`src/rtl/pet2001_pkg.sv`:
```
// Shared definitions for the PET 2001 video RAM scheduler.
package pet2001_pkg;

    localparam int CYC_PER_US_DEF     = 50;
    localparam int VID_STREAK_MAX_DEF = 2;
    localparam int VRAM_AW            = 10;

    // Who drives the single RAM port in a given system clock cycle.
    typedef enum logic [1:0] {
        OWN_IDLE = 2'd0,
        OWN_CPU  = 2'd1,
        OWN_VID  = 2'd2
    } owner_t;

endpackage

```
`src/rtl/pet2001_ce_div.sv`:
```
// CPU cycle divider: free-running slot counter in normal mode, held at zero
// in turbo, restarted on any change of the speed switch.
module pet2001_ce_div #(
    parameter int CYC_PER_US = 50
) (
    input  logic clk,
    input  logic reset_n,
    input  logic clk_speed,
    output logic slot,
    output logic speed_chg
);

    localparam int CW = $clog2(CYC_PER_US);

    logic [CW-1:0] cnt;
    logic          speed_q;

    assign speed_chg = clk_speed ^ speed_q;
    // The CPU slot is decided one cycle early so the grant lands on the last count.
    assign slot      = !clk_speed && (cnt == CW'(CYC_PER_US - 2));

    // Counter and speed history; reset samples the switch so release is not seen as an edge.
    always_ff @(posedge clk) begin
        if (!reset_n) begin
            cnt     <= '0;
            speed_q <= clk_speed;
        end else begin
            speed_q <= clk_speed;
            if (speed_chg || clk_speed)
                cnt <= '0;
            else if (cnt == CW'(CYC_PER_US - 1))
                cnt <= '0;
            else
                cnt <= cnt + CW'(1);
        end
    end

endmodule

```
`src/rtl/pet2001_vram_sched.sv`:
```
// Single-port video RAM arbiter between the 6502 bus and the character fetcher.
// One owner per system clock cycle; the owner of the next cycle is registered.
module pet2001_vram_sched
    import pet2001_pkg::*;
#(
    parameter int CYC_PER_US     = CYC_PER_US_DEF,
    parameter int VID_STREAK_MAX = VID_STREAK_MAX_DEF
) (
    input  logic               clk,
    input  logic               reset_n,
    input  logic               clk_speed,
    input  logic               clk_stop,
    output logic               cpu_ce,
    input  logic               cpu_vsel,
    input  logic [VRAM_AW-1:0] cpu_addr,
    input  logic               cpu_we,
    input  logic [7:0]         cpu_wdata,
    output logic [7:0]         cpu_rdata,
    input  logic               vid_req,
    input  logic [VRAM_AW-1:0] vid_addr,
    output logic               vid_busy,
    output logic               vid_ack,
    output logic [7:0]         vid_rdata,
    output logic [VRAM_AW-1:0] ram_addr,
    output logic               ram_we,
    output logic [7:0]         ram_wdata,
    input  logic [7:0]         ram_rdata
);

    localparam int SW = $clog2(VID_STREAK_MAX + 1);

    owner_t               own_q;
    logic [SW-1:0]        streak;
    logic [SW-1:0]        streak_inc;
    logic                 pending;
    logic [VRAM_AW-1:0]   pend_addr;
    logic                 slot;
    logic                 speed_chg;
    logic                 rd_vld;
    logic [7:0]           vid_rdata_q;

    pet2001_ce_div #(.CYC_PER_US(CYC_PER_US)) u_ce_div (
        .clk       (clk),
        .reset_n   (reset_n),
        .clk_speed (clk_speed),
        .slot      (slot),
        .speed_chg (speed_chg)
    );

    // Streak saturates; only its comparison against the limit matters.
    assign streak_inc = (streak == SW'(VID_STREAK_MAX)) ? streak : streak + SW'(1);

    // Owner arbiter: CPU slot wins in normal mode, video gets bounded priority in turbo.
    always_ff @(posedge clk) begin
        if (!reset_n) begin
            own_q  <= OWN_IDLE;
            streak <= '0;
        end else if (speed_chg) begin
            own_q  <= OWN_IDLE;
            streak <= '0;
        end else if (!clk_speed) begin
            if (slot && !clk_stop) begin
                own_q  <= OWN_CPU;
                streak <= '0;
            end else if (pending && own_q != OWN_VID) begin
                own_q  <= OWN_VID;
                streak <= streak_inc;
            end else begin
                own_q  <= OWN_IDLE;
            end
        end else begin
            if (pending && own_q != OWN_VID &&
                (streak < SW'(VID_STREAK_MAX) || clk_stop)) begin
                own_q  <= OWN_VID;
                streak <= streak_inc;
            end else if (!clk_stop) begin
                own_q  <= OWN_CPU;
                streak <= '0;
            end else begin
                own_q  <= OWN_IDLE;
            end
        end
    end

    // Fetch request latch; clears at the end of the VID slot that serves it.
    always_ff @(posedge clk) begin
        if (!reset_n) begin
            pending   <= 1'b0;
            pend_addr <= '0;
        end else if (own_q == OWN_VID) begin
            pending   <= 1'b0;
        end else if (vid_req && !pending) begin
            pending   <= 1'b1;
            pend_addr <= vid_addr;
        end
    end

    // Return path: RAM data arrives one cycle after the slot that addressed it.
    always_ff @(posedge clk) begin
        if (!reset_n) begin
            vid_ack     <= 1'b0;
            rd_vld      <= 1'b0;
            cpu_rdata   <= '0;
            vid_rdata_q <= '0;
        end else begin
            vid_ack <= (own_q == OWN_VID);
            rd_vld  <= (own_q == OWN_CPU) && cpu_vsel;
            if (rd_vld)
                cpu_rdata <= ram_rdata;
            if (vid_ack)
                vid_rdata_q <= ram_rdata;
        end
    end

    // The fetched byte is presented straight from RAM during the ack cycle, then held.
    assign vid_rdata = vid_ack ? ram_rdata : vid_rdata_q;
    assign vid_busy  = pending;
    assign cpu_ce    = (own_q == OWN_CPU);
    assign ram_addr  = cpu_ce ? cpu_addr : pend_addr;
    assign ram_we    = cpu_ce & cpu_vsel & cpu_we;
    assign ram_wdata = cpu_wdata;

endmodule
```
`config.mk`:
```
export PLATFORM = ihp-sg13g2
export DESIGN_NAME = pet2001_vram_sched
export DESIGN_NICKNAME = d
export VERILOG_FILES = /design/src/rtl/pet2001_pkg.sv /design/src/rtl/pet2001_ce_div.sv /design/src/rtl/pet2001_vram_sched.sv
export SDC_FILE = /design/constraint.sdc
export NUM_CORES = 1
export LEC_CHECK = 0
export BUFFER_PORTS_ARGS = -buffer_cell sg13g2_buf_2
export CORE_MARGIN = 24
export CORE_UTILIZATION = 54
export CTS_CLUSTER_DIAMETER = 40
export DETAILED_ROUTE_END_ITERATION = 8
export GPL_ROUTABILITY_DRIVEN = 0
export PLACE_DENSITY_LB_ADDON = 0.12
export REMOVE_ABC_BUFFERS = 1
export SLEW_MARGIN = 20
export SYNTH_ARGS = -nofsm -noshare
export SYNTH_HDL_FRONTEND = slang
export SYNTH_SLANG_ARGS = --single-unit
```
`constraint.sdc`:
```
create_clock -name clk -period 2 [get_ports clk]
set_input_delay 0.1 -clock clk [delete_from_list [all_inputs] [get_ports clk]]
set_output_delay 0.1 -clock clk [all_outputs]
set_load 0.01 [all_outputs]
```
==> results of run 1 <==
## stage by stage
step                      power, µW  std cells  hold slack (ns)  cell area [µm²]
final                          1580        279           0.0462             4470
after global routing           1640        279           0.0263             4470
after CTS                      1590        278          0.00647             4460
after detailed placement       1260        269            0.200             4330
after global placement         1250        269            0.200             4330
after floorplan                1200        197            0.132             3690
## worst max-delay path by stage
stage,start,to,cells past startpoint
6_report,own_q[0]$_SDFF_PP0_,ram_addr[6],4
5_1_grt,own_q[0]$_SDFF_PP0_,ram_addr[8],4
4_1_cts,own_q[0]$_SDFF_PP0_,ram_addr[4],4
3_5_place_dp,own_q[1]$_SDFF_PP0_,pend_addr[9]$_SDFFE_PN0P_,5
3_3_place_gp,own_q[0]$_SDFF_PP0_,ram_addr[6],4
2_1_floorplan,own_q[1]$_SDFF_PP0_,pend_addr[0]$_SDFFE_PN0P_,4
## area by class of cell
| cell class | instances | area [µm²] | area share (%) |
|---|---|---|---|
| Clock buffer | 9 | 131 | 2.92 |
| Inverter | 4 | 21.8 | 0.487 |
| Multi-Input combinational cell | 113 | 1420 | 31.7 |
| Sequential cell | 40 | 1960 | 43.8 |
| Tie cell | 40 | 290 | 6.49 |
| Timing Repair Buffer | 73 | 655 | 14.6 |
## state kept, by name, indices dropped and copies added, names as in the netlist
signal and count:
vid_rdata_q 8, cpu_rdata 8, u_ce_div.cnt 6, streak 2, own_q 2, rd_vld 1, u_ce_div.speed_q 1, vid_ack 1
vid_busy 1, pend_addr 10
## cells in the mapped netlist
library cell	instances	area share (%)
nor3_1	3	0.77
a221oi_1	1	0.41
tiehi	1	0.21
nor2_1	7	1.4
or3_1	1	0.36
mux2_1	36	19
and2_1	30	7.7
nand3_1	3	0.77
a22oi_1	3	0.93
a21oi_1	3	0.77
buf_1	13	2.7
nand2b_2	1	0.41
and3_1	3	1.1
o21ai_1	2	0.52
xnor2_1	3	1.2
nand3b_1	1	0.36
nor2b_1	2	0.52
dfrbpq_1	40	56
buf_2	2	0.52
nand2_1	6	1.2
nand4_1	2	0.62
or4_1	1	0.41
inv_1	4	0.62
xor2_1	3	1.2
nand2b_1	1	0.26
nor4_2	1	0.62
## layer usage
layer	wire, µm	track usage (%)	vias to the layer above
Metal1	-	-	787
Metal2	3490	13.6	585
Metal3	2900	9.31	16
Metal4	85	0	0
Metal5	0	0	-
## power breakdown
| group | internal (µW) | switching, µW | total, µW |
|---|---|---|---|
| sequential | 1110 | 9.48 | 1120 |
| clock | 165 | 165 | 330 |
| combinational | 70.2 | 58.6 | 129 |
| total | 1340 | 233 | 1580 |
## worst reg2reg max path: cells and delay by family (launching register included)
family | cells | stage delay (ns)
flops | 1 | 0.20
buf+inv | 1 | 0.27
mux | 1 | 0.22
simple gates | 3 | 0.40
## cells by family (layout without fill, tap and decap cells)
group	after synthesis	after routing	synth area share [%]
simple gates	62	62	16.6
flops	40	40	55.7
mux	36	36	18.6
buf+inv	19	86	3.82
compound gates	9	9	2.63
xor+xnor	6	6	2.48
other cells	1	40	0.206
## what timing repair did
item,in CTS,in global routing
hold buffers,0,1
setup buffers,0,0
endpoints found under the setup margin,0,0
endpoints found under the hold margin,0,1
==> impl_metrics.env, run 1 <==
export IMPL_status="complete, no violations"
export IMPL_dp_final_hpwl_um=5320
export IMPL_taps=0
export IMPL_grt_pass1_wl_um=9830
export IMPL_cts_max_path_buffers=2
export IMPL_first_global_vias=1583
export IMPL_path_cells="nor2b_1 -> buf_1 -> mux2_1 -> buf_2"
export IMPL_max_stage_delay_ns=0.31
export IMPL_place_ws_ns=0.828
export IMPL_die_area_um2=16600
export IMPL_tightest_slew_ns=0.331
export IMPL_finalSetupViolCount=0
export IMPL_max_cap_violations=0
export IMPL_setup_tns_ns=0
export IMPL_ys_ff_latch=40
export IMPL_timing_final_ws_setup_ns=0.639
export IMPL_drv_slew=0
export IMPL_vias_per_cell=4.97
export IMPL_cellPowerDensity_nw_per_um2=352
export IMPL_start_util_pct=57.7
export IMPL_io_buffer_count=64
export IMPL_grt_total_usage_pct=5.59
export IMPL_ys_seq_area_share_pct=55.7
export IMPL_synth_cell_types=26
export IMPL_antenna_found_initial=0
export IMPL_hold_depth=2
export IMPL_hold_viol=0
export IMPL_postRouteAntennaNets=0
export IMPL_crit_path_start_kind="register"
export IMPL_cp_end_kind="primary output"
export IMPL_die_x_um=129
export IMPL_slowest_stage="nor2b_1"
export IMPL_syn_area_per_cell_um2=20.3
export IMPL_num_vias=1388
export IMPL_hold_end="rd_vld$_SDFF_PN0_"
export IMPL_rr_worst_depth=5
export IMPL_vdd_drop_max_mv=2.99
export IMPL_grt_overflow=0
export IMPL_cts_root_buffer="buf_4"
export IMPL_dr_pass1_iters=4
export IMPL_fillers=280
export IMPL_mostFrequentLayoutCells="buf_2 (64), dfrbpq_1 (40), tiehi (40)"
export IMPL_r2r_end="pend_addr[9]$_SDFFE_PN0P_"
export IMPL_drv_fanout=0
export IMPL_wl_um=6480
export IMPL_cp_num_buf_inv=2
export IMPL_syn_area_um2=3520
export IMPL_cts_tree="done"
export IMPL_core_area_um2=6100
export IMPL_grt_start_max_net_pins=9
export IMPL_required_ns=1.90
export IMPL_finalCritPeriodShare_pct=68.0
export IMPL_period_needed_ns=1.36
export IMPL_n_antenna_cell=0
export IMPL_critical_path_class="reg2out"
export IMPL_layout_commonest_cell="buf_2"
export IMPL_utilization_pct=73.4
export IMPL_min_from="cpu_vsel"
export IMPL_crit_fanout=8
export IMPL_rrSetupSlack_ns=0.81
export IMPL_cts_sinks=40
export IMPL_drcViolationCount=0
export IMPL_num_io_pins=81
export IMPL_wl_per_cell_um=23.2
export IMPL_rsz0062_at_grt="no"
export IMPL_skew_ns=0.00184
export IMPL_synth_warnings=1
export IMPL_post_cts_resized=0
export IMPL_synth_cells=173
export IMPL_clock_fmax_mhz=735
export IMPL_cts_buffers=9
export IMPL_crit_family="buffers and inverters"
export IMPL_hold_path_class="in2reg"
export IMPL_drtIter0Drc=51
export IMPL_clk_latency_ns=0.22
export IMPL_area_delta_synth_final_pct=27.2
export IMPL_drive_above_1_share_pct=26.9
export IMPL_dieHeight_um=129
export IMPL_clkTransAtPathRegs_ns=0.04
export IMPL_layout_nets=324
export IMPL_slew_headroom_pct=86.8
export IMPL_h_tree_depth=3
export IMPL_crit_arrival_ns=1.26
export IMPL_timing_rr_start="own_q[1]$_SDFF_PP0_"
export IMPL_rows=20
export IMPL_leakage_uw=0.127
(Power assumes the default switching activity.)
==> run 2, diff against run 1 <==
Settings changed: ABC_AREA set to 1, CORE_ASPECT_RATIO set to 1.75, CORE_UTILIZATION 54 to 45.
Clock period 2 ns to 1.1 ns, I/O delays scaled along.
==> impl_metrics.env, run 2 <==
export IMPL_rsz0062_at_grt="no"
export IMPL_finalInstanceArea_um2=4660
export IMPL_crit_top_cell="buf_2"
export IMPL_clkTransAtPathRegs_ns=0.04
export IMPL_die_area_um2=19000
export IMPL_crit_fanout=6
export IMPL_max_cap_violations=0
export IMPL_hold_slack_ns=0.0278
export IMPL_gr_usage_metal3_pct=6.90
export IMPL_postRouteAntennaNets=0
export IMPL_crit_end="ram_addr[6]"
export IMPL_cts_root_buffer="buf_4"
export IMPL_dieHeight_um=165
export IMPL_timing_rr_start="vid_busy$_SDFFE_PP0P_"
export IMPL_antenna_found_initial=0
export IMPL_reg_largest_list="pend_addr x10, cpu_rdata x8, vid_rdata_q x8"
export IMPL_start_util_pct=46.5
export IMPL_drv_fanout=0
export IMPL_leakage_uw=0.201
export IMPL_postCtsSetupBuffers=0
export IMPL_first_global_vias=1708
export IMPL_cp_startpoint="own_q[0]$_SDFF_PP0_"
export IMPL_drtIter0Drc=92
export IMPL_syn_area_per_cell_um2=15.1
export IMPL_crit_path_start_kind="register"
export IMPL_syn_area_um2=3520
export IMPL_status="complete, no violations"
export IMPL_largest_register_ffs=10
export IMPL_layout_commonest_cell="buf_2"
export IMPL_wl_per_cell_um=20.3
export IMPL_largest_register="pend_addr"
export IMPL_dp_final_hpwl_um=5900
export IMPL_wl_um=7120
export IMPL_globalRoutemetal4Util_pct=0
export IMPL_grt_start_max_net_pins=9
export IMPL_required_ns=1.04
export IMPL_cts_tree="done"
export IMPL_finalSetupViolCount=0
export IMPL_rows=30
export IMPL_cts_sinks=40
export IMPL_synth_cell_types=24
export IMPL_slowest_stage="dfrbpq_1"
export IMPL_placed_cell_area_um2=4370
export IMPL_placedCellCount=332
export IMPL_synth_cells=233
export IMPL_grt_overflow=0
export IMPL_skew_ns=0.00413
export IMPL_cp_end_kind="primary output"
export IMPL_ys_seq_area_share_pct=55.7
export IMPL_vdd_drop_max_mv=4.92
export IMPL_hold_path_class="in2reg"
export IMPL_cts_max_path_buffers=2
export IMPL_synth_warnings=1
export IMPL_grt_pass1_wl_um=10800
export IMPL_finalCritPeriodShare_pct=90.3
export IMPL_tightest_slew_ns=0.270
export IMPL_hold_viol=0
export IMPL_period_needed_ns=0.993
export IMPL_mostFrequentLayoutCells="buf_2 (66), dfrbpq_1 (40), tiehi (40)"
export IMPL_crit_arrival_ns=0.94
export IMPL_rrSetupSlack_ns=0.18
export IMPL_die_x_um=115
export IMPL_synth_main_ff_cell="dfrbpq_1"
export IMPL_critical_path_class="reg2out"
export IMPL_layout_nets=396
export IMPL_synth_top_area_share_pct=55.7
export IMPL_ys_ff_latch=40
export IMPL_clock_fmax_mhz=1010
export IMPL_synthTopCellsByArea="dfrbpq_1 (56%), o21ai_1 (7.7%), nor2_1 (7.0%), nand2_1 (5.4%), a21oi_1 (4.9%)"
export IMPL_max_stage_delay_ns=0.20
export IMPL_core_area_um2=7570
export IMPL_top_usage_layer="Metal2"
export IMPL_cts_buffers=9
export IMPL_num_io_pins=81
export IMPL_drv_slew=0
export IMPL_num_vias=1670
export IMPL_drive_above_1_share_pct=24.8
export IMPL_dr_pass1_iters=4
export IMPL_r2r_end="pend_addr[7]$_SDFFE_PN0P_"
export IMPL_io_buffer_count=64
export IMPL_clk_latency_ns=0.23
export IMPL_final_cell_count_no_fill=351
export IMPL_slew_headroom_pct=89.2
export IMPL_synthTopCellsByCount="dfrbpq_1 (40), nor2_1 (34), o21ai_1 (30)"
export IMPL_cellPowerDensity_nw_per_um2=629
export IMPL_drcViolationCount=0
export IMPL_use_metal2_pct=16.1
export IMPL_fillers=423
export IMPL_yosysMostFrequentCell="dfrbpq_1"
export IMPL_taps=0
export IMPL_setup_tns_ns=0
export IMPL_synth_top_area_cell="dfrbpq_1"
export IMPL_n_antenna_cell=0
export IMPL_rr_worst_depth=5
export IMPL_path_cells="inv_4 -> nor2_2 -> buf_2 -> nand2_1 -> o21ai_1 -> buf_2"
export IMPL_grt_total_usage_pct=5.48
export IMPL_area_delta_synth_final_pct=32.5
export IMPL_vias_per_cell=4.76
export IMPL_h_tree_depth=3
## run 2: how the worst min path moves through the flow
stage	startpoint	endpoint	slack (ns)	cells after the start
6_report	vid_addr[8]	pend_addr[8]$_SDFFE_PN0P_	0.03	3
5_1_grt	vid_addr[9]	pend_addr[9]$_SDFFE_PN0P_	0.01	3
4_1_cts	ram_rdata[1]	cpu_rdata[1]$_SDFFE_PN0P_	0.006	3
3_5_place_dp	cpu_wdata[0]	ram_wdata[0]	0.11	0
3_3_place_gp	cpu_wdata[0]	ram_wdata[0]	0.11	0
2_1_floorplan	clk_speed	u_ce_div.speed_q$_DFF_P_	0.09	0
## run 2: stage by stage
stage | total power (µW) | setup WS (ns) | util [%]
after floorplan | 2200 | 0.0441 | -
after global placement | 2320 | 0.227 | 57.7
after detailed placement | 2330 | 0.167 | 57.7
after CTS | 2960 | 0.0962 | 61.4
after global routing | 3040 | 0.00674 | 61.6
final | 2930 | 0.107 | 61.6
## run 2: routing by layer
layer,vias up,share of wire (%),routed length (µm)
Metal1,966,-,-
Metal3,13,36,2570
Metal5,-,0,0
Metal2,691,63,4480
Metal4,0,0.89,63
## run 2: repair_timing
item | 4_1_cts | 5_1_grt
gates resized for setup | 1 | 0
hold endpoints to repair | 9 | 1
hold buffers | 9 | 1
endpoints found under the setup margin | 3 | 0
## run 2: cell families after synthesis
group / synth area share (%)
AND/OR/NAND/NOR: 20.9
AO/OA/AOI/OAI: 13.8
buffers and inverters: 9.07
flip-flops: 55.7
XOR/XNOR: 0.412
other: 0.206
## run 2: final cells by class
cell class	count	area, µm²	share of cell area (%)
sequential	40	1960	42.0
timing repair buffer	87	858	18.4
inverter	32	187	4.01
tie	40	290	6.23
clock buffer	9	131	2.80
multi-input combinational	143	1240	26.5
## run 2: critical path: cells and delay by family, from the launching register on
kind            cells  cell delay (ns)
buf+inv             3             0.29
flops               1             0.20
compound gates      1             0.04
simple gates        2             0.18
## run 2: power breakdown
part           switching, µW  internal [µW]
clock                    306            299
sequential              15.4           2030
combinational            150            131
==> run 3, diff against run 2 <==
Settings changed: PLACE_DENSITY set to 0.77, PLACE_DENSITY_LB_ADDON 0.12 to unset.
==> impl_metrics.env, run 3 (same netlist as run 2, synthesis figures left out) <==
export IMPL_largest_register_ffs=10
export IMPL_die_area_um2=19000
export IMPL_antenna_found_initial=0
export IMPL_cts_root_buffer="buf_4"
export IMPL_clock_fmax_mhz=1000
export IMPL_crit_arrival_ns=1.08
export IMPL_drtIter0Drc=109
export IMPL_grt_overflow=0
export IMPL_setup_tns_ns=0
export IMPL_clk_latency_ns=0.23
export IMPL_area_delta_synth_final_pct=32.7
export IMPL_die_x_um=115
export IMPL_rsz0062_at_grt="no"
export IMPL_grt_total_usage_pct=5.62
export IMPL_critical_path_class="in2reg"
export IMPL_skew_ns=0.00405
export IMPL_h_tree_depth=3
export IMPL_grt_start_max_net_pins=9
export IMPL_largest_register="pend_addr"
export IMPL_clkTransAtPathRegs_ns=0.04
export IMPL_period_needed_ns=0.996
export IMPL_finalCritPeriodShare_pct=90.6
export IMPL_cts_max_path_buffers=2
export IMPL_num_io_pins=81
export IMPL_dr_pass1_iters=4
export IMPL_io_buffer_count=64
export IMPL_placedCellCount=333
export IMPL_path_cells="dlygate4sd3_1 -> buf_2 -> o21ai_1 -> a21oi_2 -> inv_2 -> nor2_2 -> o21ai_1 -> nor3_1"
export IMPL_taps=0
export IMPL_rows=30
export IMPL_mostFrequentLayoutCells="buf_2 (64), dfrbpq_1 (40), tiehi (40)"
export IMPL_wl_per_cell_um=20.6
export IMPL_leakage_uw=0.204
export IMPL_cp_num_buf_inv=3
export IMPL_slew_headroom_pct=88.8
export IMPL_start_util_pct=46.5
export IMPL_required_ns=1.18
export IMPL_n_antenna_cell=0
export IMPL_vdd_drop_max_mv=6.23
export IMPL_drive_above_1_share_pct=24.4
export IMPL_status="complete, no violations"
export IMPL_crit_family="buffers and inverters"
export IMPL_crit_path_start_kind="primary input"
export IMPL_wl_um=7270
export IMPL_drcViolationCount=0
export IMPL_slowest_stage="dlygate4sd3_1"
export IMPL_cts_tree="done"
export IMPL_dieHeight_um=165
export IMPL_placed_cell_area_um2=4350
export IMPL_drv_fanout=0
export IMPL_reg_largest_list="pend_addr x10, cpu_rdata x8, vid_rdata_q x8"
export IMPL_cts_buffers=9
export IMPL_use_metal2_pct=16.4
export IMPL_first_global_vias=1782
export IMPL_grt_pass1_wl_um=11100
export IMPL_layout_commonest_cell="buf_2"
export IMPL_globalRoutemetal4Util_pct=0.126
export IMPL_hold_path_class="in2reg"
export IMPL_cp_end_kind="register"
export IMPL_finalSetupViolCount=0
export IMPL_finalInstanceArea_um2=4670
export IMPL_num_vias=1782
export IMPL_max_stage_delay_ns=0.34
export IMPL_dp_final_hpwl_um=5760
export IMPL_postRouteAntennaNets=0
export IMPL_gr_usage_metal3_pct=7.08
export IMPL_crit_top_cell="o21ai_1"
export IMPL_utilization_pct=61.8
export IMPL_vias_per_cell=5.05
export IMPL_layout_nets=398
export IMPL_cellPowerDensity_nw_per_um2=630
export IMPL_cts_sinks=40
export IMPL_top_usage_layer="Metal2"
export IMPL_tightest_slew_ns=0.282
export IMPL_core_area_um2=7570
export IMPL_max_cap_violations=0
export IMPL_crit_fanout=6
export IMPL_drv_slew=0
export IMPL_final_cell_count_no_fill=353
export IMPL_hold_viol=0
run 3: changes by cell type in the layout (fill, tap and decap cells not counted):
cell	change
buf_4	+2
buf_1	+3
buf_8	-1
buf_2	-2
run 3: timing repair:
item,CTS,global route
pin swaps,0,1
setup buffers,0,1
hold buffers,10,0
endpoints found under the hold margin,10,0
endpoints found under the setup margin,10,8
cloned,0,0
resized for setup,1,4
run 3: cell type report:
type | instances | area [µm²]
fill | 415 | 2890
sequential | 40 | 1960
inverter | 32 | 187
tie | 40 | 290
clock buffer | 9 | 131
timing repair buffer | 89 | 867
multi-input combinational | 143 | 1240
run 3: final timing paths:
check,from,end,slack (ns),cells past startpoint
max,clk_speed,u_ce_div.cnt[3]$_SDFF_PP0_,0.10,8
min,vid_addr[5],pend_addr[5]$_SDFFE_PN0P_,0.03,3
max reg2reg,u_ce_div.speed_q$_DFF_P_,u_ce_div.cnt[3]$_SDFF_PP0_,0.20,7
min reg2reg,u_ce_div.cnt[0]$_SDFF_PP0_,u_ce_div.cnt[0]$_SDFF_PP0_,0.29,1
run 3: metrics by stage:
stage                     hold WS [ns]  setup slack, ns  power, µW
final                           0.0272            0.104       2940
after global routing            0.0170           0.0197       3060
after CTS                       0.0173           0.0344       2970
after detailed placement         0.110            0.183       2330
after global placement           0.110            0.222       2320
after floorplan                 0.0872           0.0441       2200
run 3: power breakdown:
| group | switching (µW) | internal [µW] |
|---|---|---|
| logic | 152 | 131 |
| registers | 14.4 | 2030 |
| clock network | 316 | 300 |
| total | 482 | 2460 |
run 3: worst register-to-register path: cells and delay by family, from the launching register on:
kind            cells  stage delay [ns]
compound gates      3             0.31
buf+inv             2             0.09
flops               1             0.19
simple gates        2             0.18
run 3: layer usage:
layer,up-vias,wire (µm)
Metal5,-,0
Metal4,0,273
Metal3,42,2610
Metal2,769,4390
Metal1,971,-
